[src/rtl/cp0_exc_ctrl_pkg.sv]
// Shared CP0 constants: exception codes, register indices, handler vector and mode encoding.
// Also holds the victim-PC to EPC alignment helper used when an exception is taken.
package cp0_exc_ctrl_pkg;

  localparam logic [4:0] EXC_INT  = 5'd0;
  localparam logic [4:0] EXC_ADEL = 5'd4;
  localparam logic [4:0] EXC_ADES = 5'd5;
  localparam logic [4:0] EXC_RI   = 5'd10;
  localparam logic [4:0] EXC_OV   = 5'd12;

  localparam logic [4:0] CP0_SR    = 5'd12;
  localparam logic [4:0] CP0_CAUSE = 5'd13;
  localparam logic [4:0] CP0_EPC   = 5'd14;
  localparam logic [4:0] CP0_PRID  = 5'd15;

  localparam logic [31:0] HANDLER_ADDR = 32'h0000_4180;

  // SR.IM and Cause.IP share the same bit position
  localparam int IM_LSB = 10;

  typedef enum logic {
    MODE_USER    = 1'b0,
    MODE_HANDLER = 1'b1
  } mode_e;

  // A delay-slot victim restarts at its branch, one word earlier
  function automatic logic [31:0] victim_epc(input logic [31:0] vpc, input logic bd);
    logic [31:0] pc;
    pc = bd ? (vpc - 32'd4) : vpc;
    return pc & ~32'h3;
  endfunction

endpackage

[src/rtl/cp0_exc_ctrl_if.sv]
// M-stage <-> CP0 signal bundle: mtc0/mfc0 access, victim info, interrupt lines, eret, Req/EPC.
// master = pipeline side, slave = CP0 block.
interface cp0_exc_ctrl_if #(
  parameter int HW_INT_W = 6
);
  logic                WE;
  logic [4:0]          CP0Addr;
  logic [31:0]         CP0In;
  logic [31:0]         CP0Out;
  logic [31:0]         VPC;
  logic                BDIn;
  logic [4:0]          ExcCodeIn;
  logic [HW_INT_W-1:0] HWInt;
  logic                EXLClr;
  logic [31:0]         EPCOut;
  logic                Req;

  modport master (
    output WE, CP0Addr, CP0In, VPC, BDIn, ExcCodeIn, HWInt, EXLClr,
    input  CP0Out, EPCOut, Req
  );

  modport slave (
    input  WE, CP0Addr, CP0In, VPC, BDIn, ExcCodeIn, HWInt, EXLClr,
    output CP0Out, EPCOut, Req
  );
endinterface

[src/rtl/cp0_int_arb.sv]
// Combinational interrupt/exception arbiter: masked interrupt request, pipeline exception request,
// and the code to latch into Cause (interrupt wins). Zero latency, no state.
module cp0_int_arb
  import cp0_exc_ctrl_pkg::*;
#(
  parameter int HW_INT_W = 6
) (
  input  logic [HW_INT_W-1:0] hwint,
  input  logic [HW_INT_W-1:0] im,
  input  logic                ie,
  input  logic                exl,
  input  logic [4:0]          exc_code_in,
  output logic                int_req,
  output logic                exc_req,
  output logic [4:0]          exc_code
);

  assign int_req  = (|(hwint & im)) & ie & ~exl;
  assign exc_req  = (exc_code_in != EXC_INT) & ~exl;
  assign exc_code = int_req ? EXC_INT : exc_code_in;

endmodule

[src/rtl/cp0_exc_ctrl.sv]
// CP0 register file (SR/Cause/EPC/PRId) with exception/interrupt request generation beside M.
// Req and EPCOut are combinational; register updates take effect on the next clk edge.
module cp0_exc_ctrl
  import cp0_exc_ctrl_pkg::*;
#(
  parameter logic [31:0] PRID_VAL = 32'h2023_0007,
  parameter int          HW_INT_W = 6
) (
  input  logic           clk,
  input  logic           reset,
  cp0_exc_ctrl_if.slave  cp0
);

  mode_e               mode_q, mode_d;
  logic [HW_INT_W-1:0] im_q;
  logic                ie_q;
  logic [HW_INT_W-1:0] ip_q;
  logic                bd_q;
  logic [4:0]          exc_code_q;
  logic [31:0]         epc_q;

  logic                exl;
  logic                int_req, exc_req, req;
  logic [4:0]          sel_code;
  logic                wr_sr, wr_epc;
  logic [31:0]         sr_word, cause_word;

  assign exl = (mode_q == MODE_HANDLER);

  cp0_int_arb #(.HW_INT_W(HW_INT_W)) u_arb (
    .hwint       (cp0.HWInt),
    .im          (im_q),
    .ie          (ie_q),
    .exl         (exl),
    .exc_code_in (cp0.ExcCodeIn),
    .int_req     (int_req),
    .exc_req     (exc_req),
    .exc_code    (sel_code)
  );

  // Gated by reset so Req drops the instant reset asserts, even with ExcCodeIn still set
  assign req    = (int_req | exc_req) & reset;
  assign wr_sr  = cp0.WE & (cp0.CP0Addr == CP0_SR)  & ~req;
  assign wr_epc = cp0.WE & (cp0.CP0Addr == CP0_EPC) & ~req;

  always_ff @(posedge clk or negedge reset) begin
    if (!reset) begin
      mode_q <= MODE_USER;
    end else begin
      mode_q <= mode_d;
    end
  end

  // eret overrides an mtc0 that tries to set EXL in the same cycle
  always_comb begin
    mode_d = mode_q;
    if (req) begin
      mode_d = MODE_HANDLER;
    end else begin
      if (wr_sr) begin
        mode_d = cp0.CP0In[1] ? MODE_HANDLER : MODE_USER;
      end
      if (cp0.EXLClr) begin
        mode_d = MODE_USER;
      end
    end
  end

  always_ff @(posedge clk or negedge reset) begin
    if (!reset) begin
      im_q       <= '0;
      ie_q       <= 1'b0;
      ip_q       <= '0;
      bd_q       <= 1'b0;
      exc_code_q <= EXC_INT;
      epc_q      <= '0;
    end else begin
      ip_q <= cp0.HWInt;
      if (req) begin
        bd_q       <= cp0.BDIn;
        exc_code_q <= sel_code;
        epc_q      <= victim_epc(cp0.VPC, cp0.BDIn);
      end else begin
        if (wr_sr) begin
          im_q <= cp0.CP0In[IM_LSB +: HW_INT_W];
          ie_q <= cp0.CP0In[0];
        end
        if (wr_epc) begin
          epc_q <= cp0.CP0In;
        end
      end
    end
  end

  always_comb begin
    sr_word                       = '0;
    sr_word[IM_LSB +: HW_INT_W]   = im_q;
    sr_word[1]                    = exl;
    sr_word[0]                    = ie_q;
    cause_word                    = '0;
    cause_word[31]                = bd_q;
    cause_word[IM_LSB +: HW_INT_W] = ip_q;
    cause_word[6:2]               = exc_code_q;
  end

  always_comb begin
    case (cp0.CP0Addr)
      CP0_SR:    cp0.CP0Out = sr_word;
      CP0_CAUSE: cp0.CP0Out = cause_word;
      CP0_EPC:   cp0.CP0Out = epc_q;
      CP0_PRID:  cp0.CP0Out = PRID_VAL;
      default:   cp0.CP0Out = '0;
    endcase
  end

  // An eret issued alongside an mtc0 EPC must return to the new address
  assign cp0.EPCOut = !reset  ? 32'h0 :
                      wr_epc ? cp0.CP0In : epc_q;

  assign cp0.Req = req;

endmodule
[src/flat_wrapper.sv]
// flat-port wrapper written by rule: the top's interface ports become plain ports
module cp0_exc_ctrl_flat import cp0_exc_ctrl_pkg::*;
#(
  parameter logic [31:0] PRID_VAL = 32'h2023_0007,
  parameter int          HW_INT_W = 6
)
  (clk, reset, cp0_WE, cp0_CP0Addr, cp0_CP0In, cp0_VPC, cp0_BDIn, cp0_ExcCodeIn, cp0_HWInt, cp0_EXLClr, cp0_CP0Out, cp0_EPCOut, cp0_Req);
  cp0_exc_ctrl_if #(.HW_INT_W(HW_INT_W)) cp0_i ();
  input  logic clk;
  input  logic reset;
  input wire logic [$bits(cp0_i.WE)-1:0] cp0_WE;
  input wire logic [$bits(cp0_i.CP0Addr)-1:0] cp0_CP0Addr;
  input wire logic [$bits(cp0_i.CP0In)-1:0] cp0_CP0In;
  input wire logic [$bits(cp0_i.VPC)-1:0] cp0_VPC;
  input wire logic [$bits(cp0_i.BDIn)-1:0] cp0_BDIn;
  input wire logic [$bits(cp0_i.ExcCodeIn)-1:0] cp0_ExcCodeIn;
  input wire logic [$bits(cp0_i.HWInt)-1:0] cp0_HWInt;
  input wire logic [$bits(cp0_i.EXLClr)-1:0] cp0_EXLClr;
  output wire logic [$bits(cp0_i.CP0Out)-1:0] cp0_CP0Out;
  output wire logic [$bits(cp0_i.EPCOut)-1:0] cp0_EPCOut;
  output wire logic [$bits(cp0_i.Req)-1:0] cp0_Req;
  assign cp0_i.WE = cp0_WE;
  assign cp0_i.CP0Addr = cp0_CP0Addr;
  assign cp0_i.CP0In = cp0_CP0In;
  assign cp0_i.VPC = cp0_VPC;
  assign cp0_i.BDIn = cp0_BDIn;
  assign cp0_i.ExcCodeIn = cp0_ExcCodeIn;
  assign cp0_i.HWInt = cp0_HWInt;
  assign cp0_i.EXLClr = cp0_EXLClr;
  assign cp0_CP0Out = cp0_i.CP0Out;
  assign cp0_EPCOut = cp0_i.EPCOut;
  assign cp0_Req = cp0_i.Req;
  cp0_exc_ctrl #(.PRID_VAL(PRID_VAL), .HW_INT_W(HW_INT_W)) u_core (.clk(clk), .reset(reset), .cp0(cp0_i));
endmodule
[config.mk]
export PLATFORM = ihp-sg13g2
export DESIGN_NAME = cp0_exc_ctrl_flat
export DESIGN_NICKNAME = d
export VERILOG_FILES = /design/src/rtl/cp0_exc_ctrl_pkg.sv /design/src/rtl/cp0_exc_ctrl_if.sv /design/src/rtl/cp0_int_arb.sv /design/src/rtl/cp0_exc_ctrl.sv /design/src/flat_wrapper.sv
export SDC_FILE = /design/constraint.sdc
export NUM_CORES = 1
export LEC_CHECK = 0
export BUFFER_PORTS_ARGS = -buffer_cell sg13g2_buf_2
export CORE_MARGIN = 20
export CORE_UTILIZATION = 47
export DETAILED_ROUTE_END_ITERATION = 6
export PLACE_DENSITY = 0.81
export SYNTH_ARGS = -nofsm -noshare
export SYNTH_HDL_FRONTEND = slang
export SYNTH_SLANG_ARGS = --single-unit
[constraint.sdc]
create_clock -name clk -period 1.2 [get_ports clk]
set_clock_uncertainty 0.2 [all_clocks]
set_input_delay 0 -clock clk [delete_from_list [all_inputs] [get_ports clk]]
set_output_delay 0 -clock clk [all_outputs]
set_load 0.1 [all_outputs]
### Word-level counts from Yosys, hierarchy flattened

Index checks and enable logic that the tools add are counted.

| cells by class | value |
|---|---|
| add/subtract/negate cells | 1 |
| multiply operators | 0 |
| div/mod/pow operators | 0 |
| $lt $le $gt $ge | 0 |
| equality and inequality tests | 4 |
| shifts and indexed selects | 0 |
| multiplexer cells | 10 |
| bitwise gates (word level) | 12 |
| reduce and logical (&&, ||, !) cells | 4 |

Operators by type and width:

| kind | number |
|---|---|
| $mux W32 | 4 |
| $pmux W32 S4 | 1 |
| $sub A32 B3 Y32 const B | 1 |
| $eq A5 B4 Y1 const B | 4 |
| $and A1 B1 Y1 | 8 |
| $and A6 B6 Y6 | 1 |
| $reduce_or A6 Y1 | 1 |
| $mux W5 | 1 |
| $reduce_bool A5 Y1 | 1 |
| $mux W1 | 4 |
| $reduce_bool A3 Y1 | 1 |
| $not A1 Y1 | 2 |
| $reduce_and A2 Y1 | 1 |
| $or A1 B1 Y1 | 1 |

| word-level totals | value |
|---|---|
| bits in registers | 52 |
| bits in latches | 0 |
| memory bits (writable) | 0 |
| memory bits (read-only) | 0 |
| input bits | 85 |
| output and inout port bits | 65 |
| word-level logic and storage cells | 38 |
| memories kept | 0 |

### Depth between registers and ports, before layout

Gate-level depths: netlist of run 1.

| logic depth | value |
|---|---|
| depth in word-level cells | 11 |
| mapped depth | 8 |
| mapped depth without buffers | 5 |

### By module

A second synthesis of run 1 with hierarchy kept.

| unflattened totals | value |
|---|---|
| cells, all modules | 379 |
| area total of the unflattened synthesis | 6547.6 um2 |

Modules (own cells, without submodules):

| module | instances | cells an instance | area an instance (um2) | sequential area each (um2) |
|---|---|---|---|---|
| cp0_exc_ctrl | 1 | 361 | 6395.3 | 2547.4 |
| cp0_int_arb | 1 | 18 | 152.3 | 0.0 |

### Least setup slack after synthesis of run 1

OpenSTA, ideal clock, no wires.

| path | value |
|---|---|
| kind | input-to-output |
| start point | input cp0_CP0Addr[4] |
| end point | output cp0_CP0Out[31] |
| data arrival time | 1.410 ns |
| required time | 1.000 ns |
| slack | -0.410 ns |
| cell stages on the path | 7 |
| buffers on the path | 3 |
| cell sequence | nand3b_1 buf_1 nor2_1 buf_1 buf_1 nand2_1 o21ai_1 |

| between the ends | value |
|---|---|
| cells in the longest elaborated chain, start to end | 2 |
| elaborated cells on any way between the ends | 5 |
| classes of those cells | eq/ne: 4; mux: 1 |

RTL lines:

| element | line | text |
|---|---|---|
| from (decl) | flat_wrapper.sv:12 | `input wire logic [$bits(cp0_i.CP0Addr)-1:0] cp0_CP0Addr;` |
| $eq A5 B4 Y1 | cp0_exc_ctrl.sv:107 | `case (cp0.CP0Addr)` |
| $pmux W32 S4 (*) | cp0_exc_ctrl.sv:107 |  |
| to (decl) | flat_wrapper.sv:19 | `output wire logic [$bits(cp0_i.CP0Out)-1:0] cp0_CP0Out;` |

Every way passes the cells marked *; elsewhere a longest branch is shown, timed or not.

### Final worst setup path of run 1

| path | value |
|---|---|
| start point | register u_core.im_q[3] |
| end point | output cp0_EPCOut[0] |

| between the ends | value |
|---|---|
| cells in the longest elaborated chain, start to end | 10 |

RTL lines:

| element | line | text |
|---|---|---|
| from (decl) | cp0_exc_ctrl.sv:15 | `logic [HW_INT_W-1:0] im_q;` |
| from (signal assigned) | cp0_exc_ctrl.sv:85 | `im_q <= cp0.CP0In[IM_LSB +: HW_INT_W];` |
| $and A6 B6 Y6 | cp0_int_arb.sv:18 | `assign int_req = (\|(hwint & im)) & ie & ~exl;` |
| $reduce_or A6 Y1 | cp0_int_arb.sv:18 |  |
| $and A1 B1 Y1 (2 in a row) | cp0_int_arb.sv:18 |  |
| $or A1 B1 Y1 | cp0_exc_ctrl.sv:42 | `assign req = (int_req \| exc_req) & reset;` |
| $and A1 B1 Y1 | cp0_exc_ctrl.sv:42 |  |
| $not A1 Y1 | cp0_exc_ctrl.sv:44 | `assign wr_epc = cp0.WE & (cp0.CP0Addr == CP0_EPC) & ~req;` |
| $and A1 B1 Y1 | cp0_exc_ctrl.sv:44 |  |
| $mux W32 | cp0_exc_ctrl.sv:118 | `wr_epc ? cp0.CP0In : epc_q;` |
| $mux W32 | cp0_exc_ctrl.sv:117 | `assign cp0.EPCOut = !reset ? 32'h0 :` |
| to (decl) | flat_wrapper.sv:20 | `output wire logic [$bits(cp0_i.EPCOut)-1:0] cp0_EPCOut;` |

Every way passes these cells.

==> results of run 1 <==
## flip-flops by register name, summed over array words and instances, names as in the netlist
name and flops:
u_core.bd_q 1, u_core.ip_q 6, u_core.exc_code_q 5, u_core.epc_q 32
u_core.exl 1, u_core.im_q 6, u_core.ie_q 1
## cells by family (layout without fill, tap and decap cells)
group                     Yosys count  in the layout  synth area share
buffers and inverters              55            419            0.0585
xor gates and xnor gates           21             21            0.0440
AOI/OAI and AO/OA                 117            117             0.162
DFF                                52             52             0.368
and+or+nand+nor                   208            208             0.265
muxes                              39             39             0.102
## timing repair
action	4_1_cts	5_1_grt
gates resized for setup	26	44
gates cloned	0	0
pin swaps	26	21
hold buffers	80	0
setup buffers	14	12
hold endpoints to repair	55	0
endpoints found under the setup margin	106	108
## critical path: stages, from the launching register on
cell and delay, ns:
dfrbpq_1 0.23, a22oi_1 0.15, nand3_1 0.16, a221oi_1 0.22, buf_2 0.16, buf_8 0.11
buf_1 0.08, nand3_1 0.11, o21ai_1 0.17, buf_16 0.17
## per-layer routing
layer   vias to the layer above  part of all wire  track usage
Metal1                     2492                 -            -
Metal2                     3114              0.41        0.448
Metal3                     1052              0.34        0.212
Metal4                       69              0.24       0.0535
Metal5                        -            0.0074            0
## final cells by class
class | count | area share
clock buffers | 9 | 0.00939
flip-flops and latches | 52 | 0.184
clock inverters | 4 | 0.00157
repair buffers | 392 | 0.504
multi-input cells | 385 | 0.295
inverters | 14 | 0.00652
## where the power goes
part           internal (mW)  total, mW  switching (mW)
clock network          0.290      0.805           0.515
logic                   1.69       3.65            1.97
registers               2.99       3.38           0.390
total                   4.97       7.84            2.87
## layout by cell type (no fill, tap or decap), types with 11 or more instances in the layout
| cell | Yosys | layout |
|---|---|---|
| dlygate4sd3_1 | 0 | 80 |
| buf_8 | 0 | 31 |
| buf_2 | 13 | 101 |
| buf_1 | 27 | 99 |
| buf_4 | 1 | 20 |
| o21ai_1 | 74 | 74 |
| buf_16 | 0 | 70 |
| dfrbpq_1 | 52 | 49 |
| xnor2_1 | 15 | 15 |
| inv_1 | 14 | 16 |
| and2_2 | 0 | 16 |
| nand3_1 | 42 | 42 |
| nand2_1 | 85 | 77 |
| a22oi_1 | 11 | 11 |
| mux2_1 | 39 | 39 |
| a21oi_1 | 22 | 15 |
## metrics by stage
stage,power (mW),area (sq um)
3_3_place_gp,6.21,11900
5_1_grt,7.95,13900
2_1_floorplan,4.74,7160
4_1_cts,7.23,13600
3_5_place_dp,6.35,11900
6_report,7.84,13900
## final timing paths
path                                             startpoint                          endpoint  slack [ns]  cells after the start
setup / recovery                 u_core.im_q[3]$_DFFE_PN0P_                     cp0_EPCOut[0]       -0.82                      9
hold / removal                                 cp0_HWInt[2]          u_core.ip_q[2]$_DFF_PN0_        0.02                      2
setup reg to reg                 u_core.im_q[3]$_DFFE_PN0P_        u_core.epc_q[25]$_DFF_PN0_       -0.64                     10
hold reg to reg            u_core.exc_code_q[3]$_DFFE_PN0P_  u_core.exc_code_q[3]$_DFFE_PN0P_        0.13                      2
max in group asynchronous                             reset          u_core.ip_q[4]$_DFF_PN0_        0.35                      4
min in group asynchronous                             reset         u_core.epc_q[9]$_DFF_PN0_        0.06                      3
==> results.json, run 1 <==
{
  "rsz0062_at_grt": "yes",
  "tritoncts": "built",
  "hold_path_class": "in2reg",
  "n_antenna_cell": 0,
  "holdWs_ns": 0.0191,
  "dr.pass1.iters": 5,
  "dp_slack_ns": -0.319,
  "remaining_drc_errors": 0,
  "antenna_found_initial": 0,
  "clock_path_buffers": 2,
  "period_minus_slack_ns": 2.02,
  "core-area_sq_um": 14200,
  "drt-total-wl_um": 40000,
  "grt_pass1_vias": 5743,
  "start_kind": "register",
  "htreeDepth": 3,
  "fin_ws_ns": -0.820,
  "grt_pass1_wl_um": 48300,
  "wl_metal3_um": 13800,
  "area_delta_synth_final_pct": 101,
  "synth.top_cell.area_share": 0.368,
  "crit_fanout": 6,
  "violations": "setup timing",
  "drv_fanout": 0,
  "dpl.cell_count": 739,
  "multi_input_area_sq_um": 4100,
  "clock_latency_ns": 0.25,
  "numCtsBuffers": 9,
  "fmax_mhz": 495,
  "drtIter0Drc": 1101,
  "fin_nets": 939,
  "port_buffers": 147,
  "max_cap_violations": 0,
  "finalCritPeriodShare": 1.68,
  "die_h_um": 161,
  "power_density_nw_per_um2": 564,
  "synth_top_flop_cell": "dfrbpq_1",
  "antenna_left": 0,
  "hpwlAfterDp_um": 19600,
  "gp_congestion": 0.577,
  "grt_usage": 0.169,
  "end_kind": "output port",
  "grt-ovfl-total": 0,
  "setup_tns_ns": -52.48,
  "ys_types": 29,
  "fillCellCount": 101,
  "final_cells": 856,
  "numClockSinks": 52,
  "wl_metal2_um": 16400,
  "syn_avg_cell_area_sq_um": 14.1,
  "post-route-util": 0.981,
  "routedWlPerCell_um": 46.8,
  "start_util": 0.488,
  "setup_viol": 110,
  "p_leak_nw": 276,
  "yosysWarningCount": 1,
  "final_hold_viol_count": 0,
  "clk_pin_slew_ns": 0.06,
  "synth_commonest_cells": "nand2_1, o21ai_1, dfrbpq_1",
  "layout-drive-gt1-share": 0.313,
  "yosysTopAreaCell": "dfrbpq_1",
  "tap-cell-count": 0,
  "ys_ff_latch": 52,
  "worst_pin_slew_ns": 0.389,
  "fp.dieW_um": 161,
  "die_area_sq_um": 26000,
  "synthCells": 492,
  "rows": 31,
  "max_slew_margin": 0.845,
  "synth_seq_area_share": 0.368,
  "vias_per_cell": 7.86,
  "worstPathArrival_ns": 1.82,
  "status": "finished, violations left",
  "synth_area_sq_um": 6920,
  "wl_metal4_um": 9540,
  "report.final.slew_viol_count": 0,
  "vias": 6727,
  "netlist_top_cells_area": "dfrbpq_1, mux2_1, o21ai_1, nand2_1, nand3_1",
  "crit_type": "reg2out",
  "synth_fp_nets": 577,
  "cts-root-buf": "buf_4",
  "grt_max_degree": 9,
  "boundaryPins": 150,
  "vdd_drop_max_v": 0.0150,
  "register_area_sq_um": 2550,
  "required_ns": 1.00,
  "synth.most_common_cell": "nand2_1"
}
Note: power is estimated with default switching activity, not from simulation.
==> inputs of run 2 (changes only) <==
--- a/config.mk
+++ b/config.mk
@@ -9,7 +9,9 @@
 export CORE_MARGIN = 20
 export CORE_UTILIZATION = 47
 export DETAILED_ROUTE_END_ITERATION = 6
-export PLACE_DENSITY = 0.81
+export PLACE_DENSITY = 0.82
+export SKIP_CTS_REPAIR_TIMING = 1
 export SYNTH_ARGS = -nofsm -noshare
 export SYNTH_HDL_FRONTEND = slang
+export SYNTH_HIERARCHICAL = 1
 export SYNTH_SLANG_ARGS = --single-unit
==> run 2 against run 1 <==
  * The run still ends with setup timing unresolved
  * Highest routed layer unchanged
  * Clock power fell by 6.8%
  * Fmax up 0.30%
  * Area after synthesis shrank 5.4%
==> results.json, run 2 <==
{
  "status": "finished, violations left",
  "violations": "setup timing",
  "worstPathArrival_ns": 1.81,
  "grt_max_degree": 9,
  "ys_ff_latch": 52,
  "tritoncts": "built",
  "reg2regPathDepth": 10,
  "grt_pass1_vias": 3740,
  "synth.top_cell.area_share": 0.389,
  "numCtsBuffers": 9,
  "antenna_left": 0,
  "drv_fanout": 0,
  "antenna_found_initial": 0,
  "crit_fanout": 6,
  "grt_pass1_wl_um": 28300,
  "rows": 30,
  "layout_common_cells": "buf_2, dlygate4sd3_1, buf_1, mux2_1, buf_16",
  "fmax_mhz": 497,
  "vdd_drop_max_v": 0.00684,
  "yosysWarningCount": 5,
  "grt-ovfl-total": 0,
  "max_slew_margin": 0.878,
  "hold-path-endpoint": "u_core/epc_q[17]$_DFF_PN0_",
  "fp.dieW_um": 158,
  "finalCritPeriodShare": 1.68,
  "die_h_um": 158,
  "hp-start": "cp0_VPC[11]",
  "hold_path_class": "in2reg",
  "reg.largest.list": "u_core/epc_q x32, u_core/im_q x6, u_core/ip_q x6",
  "end_kind": "output port",
  "required_ns": 1.00,
  "hpwlAfterDp_um": 16800,
  "rr_startpoint": "u_core/im_q[0]$_DFFE_PN0P_",
  "dp_slack_ns": -0.402,
  "total_power_mw": 6.59,
  "clock_path_buffers": 2,
  "power_density_nw_per_um2": 520,
  "start_util": 0.491,
  "fin_nets": 795,
  "synth_area_sq_um": 6550,
  "vias_per_cell": 6.98,
  "crit_type": "reg2out",
  "rrSetupSlack_ns": -0.69,
  "boundaryPins": 150,
  "clk_pin_slew_ns": 0.06,
  "period_minus_slack_ns": 2.01,
  "area_delta_synth_final_pct": 93.5,
  "final_common_cell": "buf_2",
  "fin_ws_ns": -0.814,
  "drtIter0Drc": 660,
  "die_area_sq_um": 25000,
  "synthCells": 379,
  "ys_types": 33,
  "drt-total-wl_um": 29500,
  "max_cap_violations": 0,
  "report.final.slew_viol_count": 0,
  "synth_fp_nets": 464,
  "hold_depth": 6,
  "regToRegEndpoint": "u_core/epc_q[22]$_DFF_PN0_",
  "vias": 4973,
  "grt_usage": 0.105,
  "port_buffers": 147,
  "numClockSinks": 52,
  "htreeDepth": 3,
  "core-area_sq_um": 13300,
  "dr.pass1.iters": 5,
  "rsz0062_at_grt": "yes",
  "worst_pin_slew_ns": 0.307,
  "netlist_top_cells_area": "dfrbpq_1, mux2_1, and2_1, xor2_1, o21ai_1",
  "gp_congestion": 0.560,
  "cts-root-buf": "buf_4",
  "start_kind": "register",
  "yosysTopAreaCell": "dfrbpq_1",
  "routedWlPerCell_um": 41.4,
  "final_hold_viol_count": 0,
  "regMostFlops": "u_core/epc_q",
  "synth_seq_area_share": 0.389,
  "layout-drive-gt1-share": 0.355,
  "tap-cell-count": 0,
  "clock_latency_ns": 0.24,
  "n_antenna_cell": 0,
  "syn_avg_cell_area_sq_um": 17.3,
  "largest_reg_flops": 32,
  "startpoint": "u_core/im_q[0]$_DFFE_PN0P_",
  "p_leak_nw": 264,
  "setup_viol": 108,
  "setup_tns_ns": -52.73,
  "remaining_drc_errors": 0,
  "holdWs_ns": 0.00954,
  "synth_commonest_cells": "mux2_1, and2_1, dfrbpq_1",
  "synth.most_common_cell": "mux2_1",
  "synth_top_flop_cell": "dfrbpq_1"
}
-- run 2: worst max path at each step --
stage / endpoint / slack (ns) / cells past startpoint
floorplan: u_core/epc_q[15]$_DFF_PN0_ / -0.38 / 10
global placement: u_core/epc_q[24]$_DFF_PN0_ / -0.36 / 9
detailed placement: u_core/epc_q[27]$_DFF_PN0_ / -0.40 / 9
CTS: cp0_EPCOut[24] / -0.66 / 10
global route: cp0_EPCOut[15] / -0.88 / 10
finish: cp0_EPCOut[19] / -0.81 / 10
-- run 2: cell families after synthesis --
family / count (synthesis) / share of synthesized area
and+or+nand+nor: 130 / 0.190
muxes: 76 / 0.211
DFF: 52 / 0.389
AOI/OAI and AO/OA: 49 / 0.0753
buffers and inverters: 47 / 0.0795
xor gates and xnor gates: 25 / 0.0554
-- run 2: area by class of cell --
type	count	area, sq um
Timing Repair Buffer	350	6310
Multi-Input combinational cell	280	3560
Sequential cell	52	2550
Fill cell	209	662
Clock buffer	9	131
Inverter	17	102
Clock inverter	4	21.8
-- run 2: routing by layer --
| metal | wire length (um) | global-route usage | part of all wire |
|---|---|---|---|
| Metal2 | 15100 | 0.299 | 0.51 |
| Metal3 | 9950 | 0.136 | 0.34 |
| Metal4 | 4360 | 0.00557 | 0.15 |
| Metal5 | 50 | 0 | 0.0017 |
-- run 2: power by group --
group | internal (mW) | switching [mW]
Sequential | 2.78 | 0.185
Clock | 0.289 | 0.462
Combinational | 1.46 | 1.41
-- run 2: worst max-delay path, stage by stage, from the launching register on --
cell and delay (ns):
dfrbpq_1 0.21, a22oi_1 0.10, nand3_1 0.16, and2_1 0.13
o21ai_1 0.14, and3_2 0.21, buf_8 0.11, buf_8 0.09
mux2_1 0.20, and2_2 0.14, buf_16 0.09
-- run 2: per-stage QoR --
stage / instances / instance area, sq um / util
floorplan: 379 / 6670 / -
global placement: 596 / 10800 / 0.813
detailed placement: 596 / 10800 / 0.813
CTS: 609 / 11000 / 0.824
global route: 712 / 12700 / 0.950
finish: 712 / 12700 / 0.950
==> inputs of run 3 (changes only) <==
--- a/config.mk
+++ b/config.mk
@@ -9,8 +9,8 @@
 export CORE_MARGIN = 20
 export CORE_UTILIZATION = 47
 export DETAILED_ROUTE_END_ITERATION = 6
+export HOLD_SLACK_MARGIN = 0.1
 export PLACE_DENSITY = 0.82
-export SKIP_CTS_REPAIR_TIMING = 1
 export SYNTH_ARGS = -nofsm -noshare
 export SYNTH_HDL_FRONTEND = slang
 export SYNTH_HIERARCHICAL = 1
==> run 3 against run 2 <==
  * The flow now stops in 5_1_grt
  * Synthesized cell count unchanged
  * Area after synthesis stayed put
==> results.json, run 3 <==
{
  "synth.most_common_cell": "mux2_1",
  "synth_comb_area_leader": "multiplexers",
  "synth_xor_area_frac": 0.0554,
  "synth_top_flop_cell": "dfrbpq_1",
  "worstEndpointType": "primary output",
  "synth.area.mux_share": 0.211,
  "port_buffers": 147,
  "tool.error": "[ERROR DPL-0038] Utilization greater than 100%, impossible to legalize",
  "postGrtWorstEndpoint": "cp0_EPCOut[15]",
  "htreeDepth": 3,
  "synth_seq_area_share": 0.389,
  "gp_congestion": 0.560,
  "stop_stage": "5_1_grt",
  "synthCells": 379,
  "start_util": 0.491,
  "synthSimpleGateAreaFrac": 0.190,
  "numCtsBuffers": 9,
  "synth.top_cell.area_share": 0.389,
  "yosysTopAreaCell": "dfrbpq_1",
  "synth_area_sq_um": 6550,
  "synth_compound_area_frac": 0.0753,
  "clock_path_buffers": 2,
  "ys_types": 33,
  "syn_avg_cell_area_sq_um": 17.3,
  "cts-root-buf": "buf_4",
  "boundaryPins": 150,
  "status": "stopped before the end",
  "netlist_top_cells_area": "dfrbpq_1, mux2_1, and2_1, xor2_1, o21ai_1",
  "synth_commonest_cells": "mux2_1, and2_1, dfrbpq_1",
  "rows": 30,
  "synth_fp_nets": 464,
  "ys_ff_latch": 52,
  "hpwlAfterDp_um": 16800,
  "yosysWarningCount": 5,
  "die_h_um": 158,
  "numClockSinks": 52,
  "grt_max_degree": 9,
  "fp.dieW_um": 158
}
[run 3: cell counts after synthesis]
Identical to the previous run, type by type.
[run 3: per-stage QoR]
step           worst slack [ns]  TNS (ns)  cells   util  instance area (sq um)
2_1_floorplan            -0.383    -26.57    379      -                   6670
4_1_cts                  -0.646    -38.63    706  0.935                  12500
3_3_place_gp             -0.361    -24.22    596  0.813                  10800
3_5_place_dp             -0.402    -26.68    596  0.813                  10800
[run 3: what timing repair did]
item,in CTS
setup buffers,28
cloned,0
pin swaps,12
resized for setup,20
hold buffers,71
setup endpoints to repair,97
hold endpoints to repair,64
[run 3: cell families after synthesis]
group / Yosys count
flops: 52
xor+xnor: 25
buf+inv: 47
simple gates: 130
mux: 76
compound gates: 49
==> inputs of run 4 (changes only) <==
--- a/config.mk
+++ b/config.mk
@@ -7,10 +7,9 @@
 export LEC_CHECK = 0
 export BUFFER_PORTS_ARGS = -buffer_cell sg13g2_buf_2
 export CORE_MARGIN = 20
-export CORE_UTILIZATION = 47
+export CORE_UTILIZATION = 40
 export DETAILED_ROUTE_END_ITERATION = 6
-export HOLD_SLACK_MARGIN = 0.1
-export PLACE_DENSITY = 0.82
+export PLACE_DENSITY_LB_ADDON = 0.15
 export SYNTH_ARGS = -nofsm -noshare
 export SYNTH_HDL_FRONTEND = slang
 export SYNTH_HIERARCHICAL = 1
==> constraint.sdc (replaced) <==
create_clock -name clk -period 1.6 [get_ports clk]
set_clock_uncertainty 0.2 [all_clocks]
set_input_delay 0 -clock clk [delete_from_list [all_inputs] [get_ports clk]]
set_output_delay 0 -clock clk [all_outputs]
set_load 0.1 [all_outputs]
==> run 4 against run 3 <==
  * The flow now finishes, with violations (setup timing)
==> results.json, run 4 (synthesized netlist as in run 2, its figures left out) <==
{
  "final_cells": 687,
  "grt-ovfl-total": 0,
  "p_leak_nw": 425,
  "fillCellCount": 696,
  "final_hold_viol_count": 0,
  "fin_nets": 770,
  "reg.largest.list": "u_core/epc_q x32, u_core/im_q x6, u_core/ip_q x6",
  "finalCritPeriodShare": 1.15,
  "remaining_drc_errors": 0,
  "die_h_um": 168,
  "routedWlPerCell_um": 28.0,
  "crit_fanout": 8,
  "final_common_cell": "buf_2",
  "core-area_sq_um": 15900,
  "status": "finished, violations left",
  "grt_pass1_vias": 4066,
  "cts-root-buf": "buf_4",
  "antenna_found_initial": 0,
  "wl_metal4_um": 647,
  "layout-drive-gt1-share": 0.342,
  "antenna_left": 0,
  "hpwlAfterDp_um": 14500,
  "violations": "setup timing",
  "wl_metal2_um": 10600,
  "numClockSinks": 52,
  "fmax_mhz": 544,
  "dr.pass1.iters": 4,
  "wl_metal3_um": 7950,
  "end_kind": "output port",
  "clock_path_buffers": 2,
  "crit_type": "reg2out",
  "vdd_drop_max_v": 0.00397,
  "hold_path_class": "in2reg",
  "port_buffers": 147,
  "tritoncts": "built",
  "layout_common_cells": "buf_2, dlygate4sd3_1, mux2_1, buf_1, dfrbpq_1",
  "n_antenna_cell": 0,
  "tap-cell-count": 0,
  "vias_per_cell": 5.58,
  "max_slew_margin": 0.852,
  "period_minus_slack_ns": 1.84,
  "max_cap_violations": 0,
  "area_delta_synth_final_pct": 73.2,
  "rsz0062_at_grt": "yes",
  "fp.dieW_um": 168,
  "regMostFlops": "u_core/epc_q",
  "drt-total-wl_um": 19200,
  "htreeDepth": 3,
  "rows": 33,
  "rr_startpoint": "u_core/im_q[1]$_DFFE_PN0P_",
  "worstPathArrival_ns": 1.64,
  "clock_latency_ns": 0.24,
  "drv_fanout": 0,
  "gp_congestion": 0.562,
  "startpoint": "u_core/im_q[1]$_DFFE_PN0P_",
  "power_density_nw_per_um2": 415,
  "setup_viol": 60,
  "grt_usage": 0.0907,
  "endpoint": "cp0_EPCOut[16]",
  "fin_ws_ns": -0.239,
  "dpl.cell_count": 557,
  "drtIter0Drc": 189,
  "regToRegEndpoint": "u_core/epc_q[5]$_DFF_PN0_",
  "grt_max_degree": 9,
  "vias": 3836,
  "rrSetupSlack_ns": -0.13,
  "boundaryPins": 150,
  "clk_pin_slew_ns": 0.05,
  "start_util": 0.411,
  "grt_pass1_wl_um": 28800,
  "total_power_mw": 4.71,
  "die_area_sq_um": 28200,
  "numCtsBuffers": 9,
  "required_ns": 1.40,
  "report.final.slew_viol_count": 0,
  "largest_reg_flops": 32,
  "start_kind": "register",
  "reg2regPathDepth": 11,
  "worst_pin_slew_ns": 0.371
}
run 4: critical path, cell delays in order (launching register included):
cell and delay (ns):
dfrbpq_1 0.18, a22oi_1 0.10, nand3_1 0.15, and2_1 0.11, o21ai_1 0.10, and3_2 0.19
buf_8 0.10, buf_16 0.07, mux2_1 0.18, and2_2 0.12, buf_16 0.09
run 4: timing repair:
item                                    4_1_cts  5_1_grt
hold buffers                                 77        1
endpoints found under the setup margin       69       79
endpoints found under the hold margin        59        1
pin swaps                                     6        6
cloned                                        0        0
gates resized for setup                      29       19
setup buffers                                59       20
run 4: metal layers:
layer   share of wire  vias to the layer above  global-route usage
Metal1              -                     1960                   -
Metal2           0.55                     1783               0.241
Metal3           0.41                       91               0.133
Metal4          0.034                        2             0.00242
Metal5        0.00036                        -                   0
run 4: worst min-delay path by stage:
| stage | from | to | slack, ns | depth (start not counted) |
|---|---|---|---|---|
| finish | cp0_HWInt[4] | u_core/ip_q[4]$_DFF_PN0_ | 0.03 | 2 |
| global route | cp0_HWInt[1] | u_core/ip_q[1]$_DFF_PN0_ | 0.01 | 2 |
| CTS | cp0_HWInt[2] | u_core/ip_q[2]$_DFF_PN0_ | -0.36 | 1 |
| detailed placement | cp0_HWInt[0] | u_core/ip_q[0]$_DFF_PN0_ | -0.10 | 1 |
| global placement | cp0_HWInt[2] | u_core/ip_q[2]$_DFF_PN0_ | -0.10 | 1 |
| floorplan | cp0_HWInt[0] | u_core/ip_q[0]$_DFF_PN0_ | -0.17 | 0 |
run 4: power breakdown:
group / switching (mW) / internal (mW)
clock: 0.291 / 0.215
sequential: 0.104 / 2.09
combinational: 0.933 / 1.08
total: 1.33 / 3.38
run 4: cell type report:
cell class                 instances  area [sq um]  share of cell area
clock buffer                       9           131              0.0115
clock inverter                     4          21.8             0.00192
inverter                          17          94.3             0.00832
multi-input combinational        280          3610               0.318
sequential                        52          2550               0.225
timing repair buffer             325          4940               0.436
run 4: metrics by stage:
step	worst slack, ns	hold slack (ns)	area, sq um	utilization	setup TNS (ns)
global route	-0.355	0.0111	11300	0.712	-15.40
CTS	-0.258	-0.356	11200	0.705	-10.25
global placement	-0.0611	-0.100	9330	0.586	-0.196
finish	-0.239	0.0304	11300	0.712	-8.69
detailed placement	-0.0869	-0.100	9330	0.586	-0.932
floorplan	0.00121	-0.168	6610	-	0
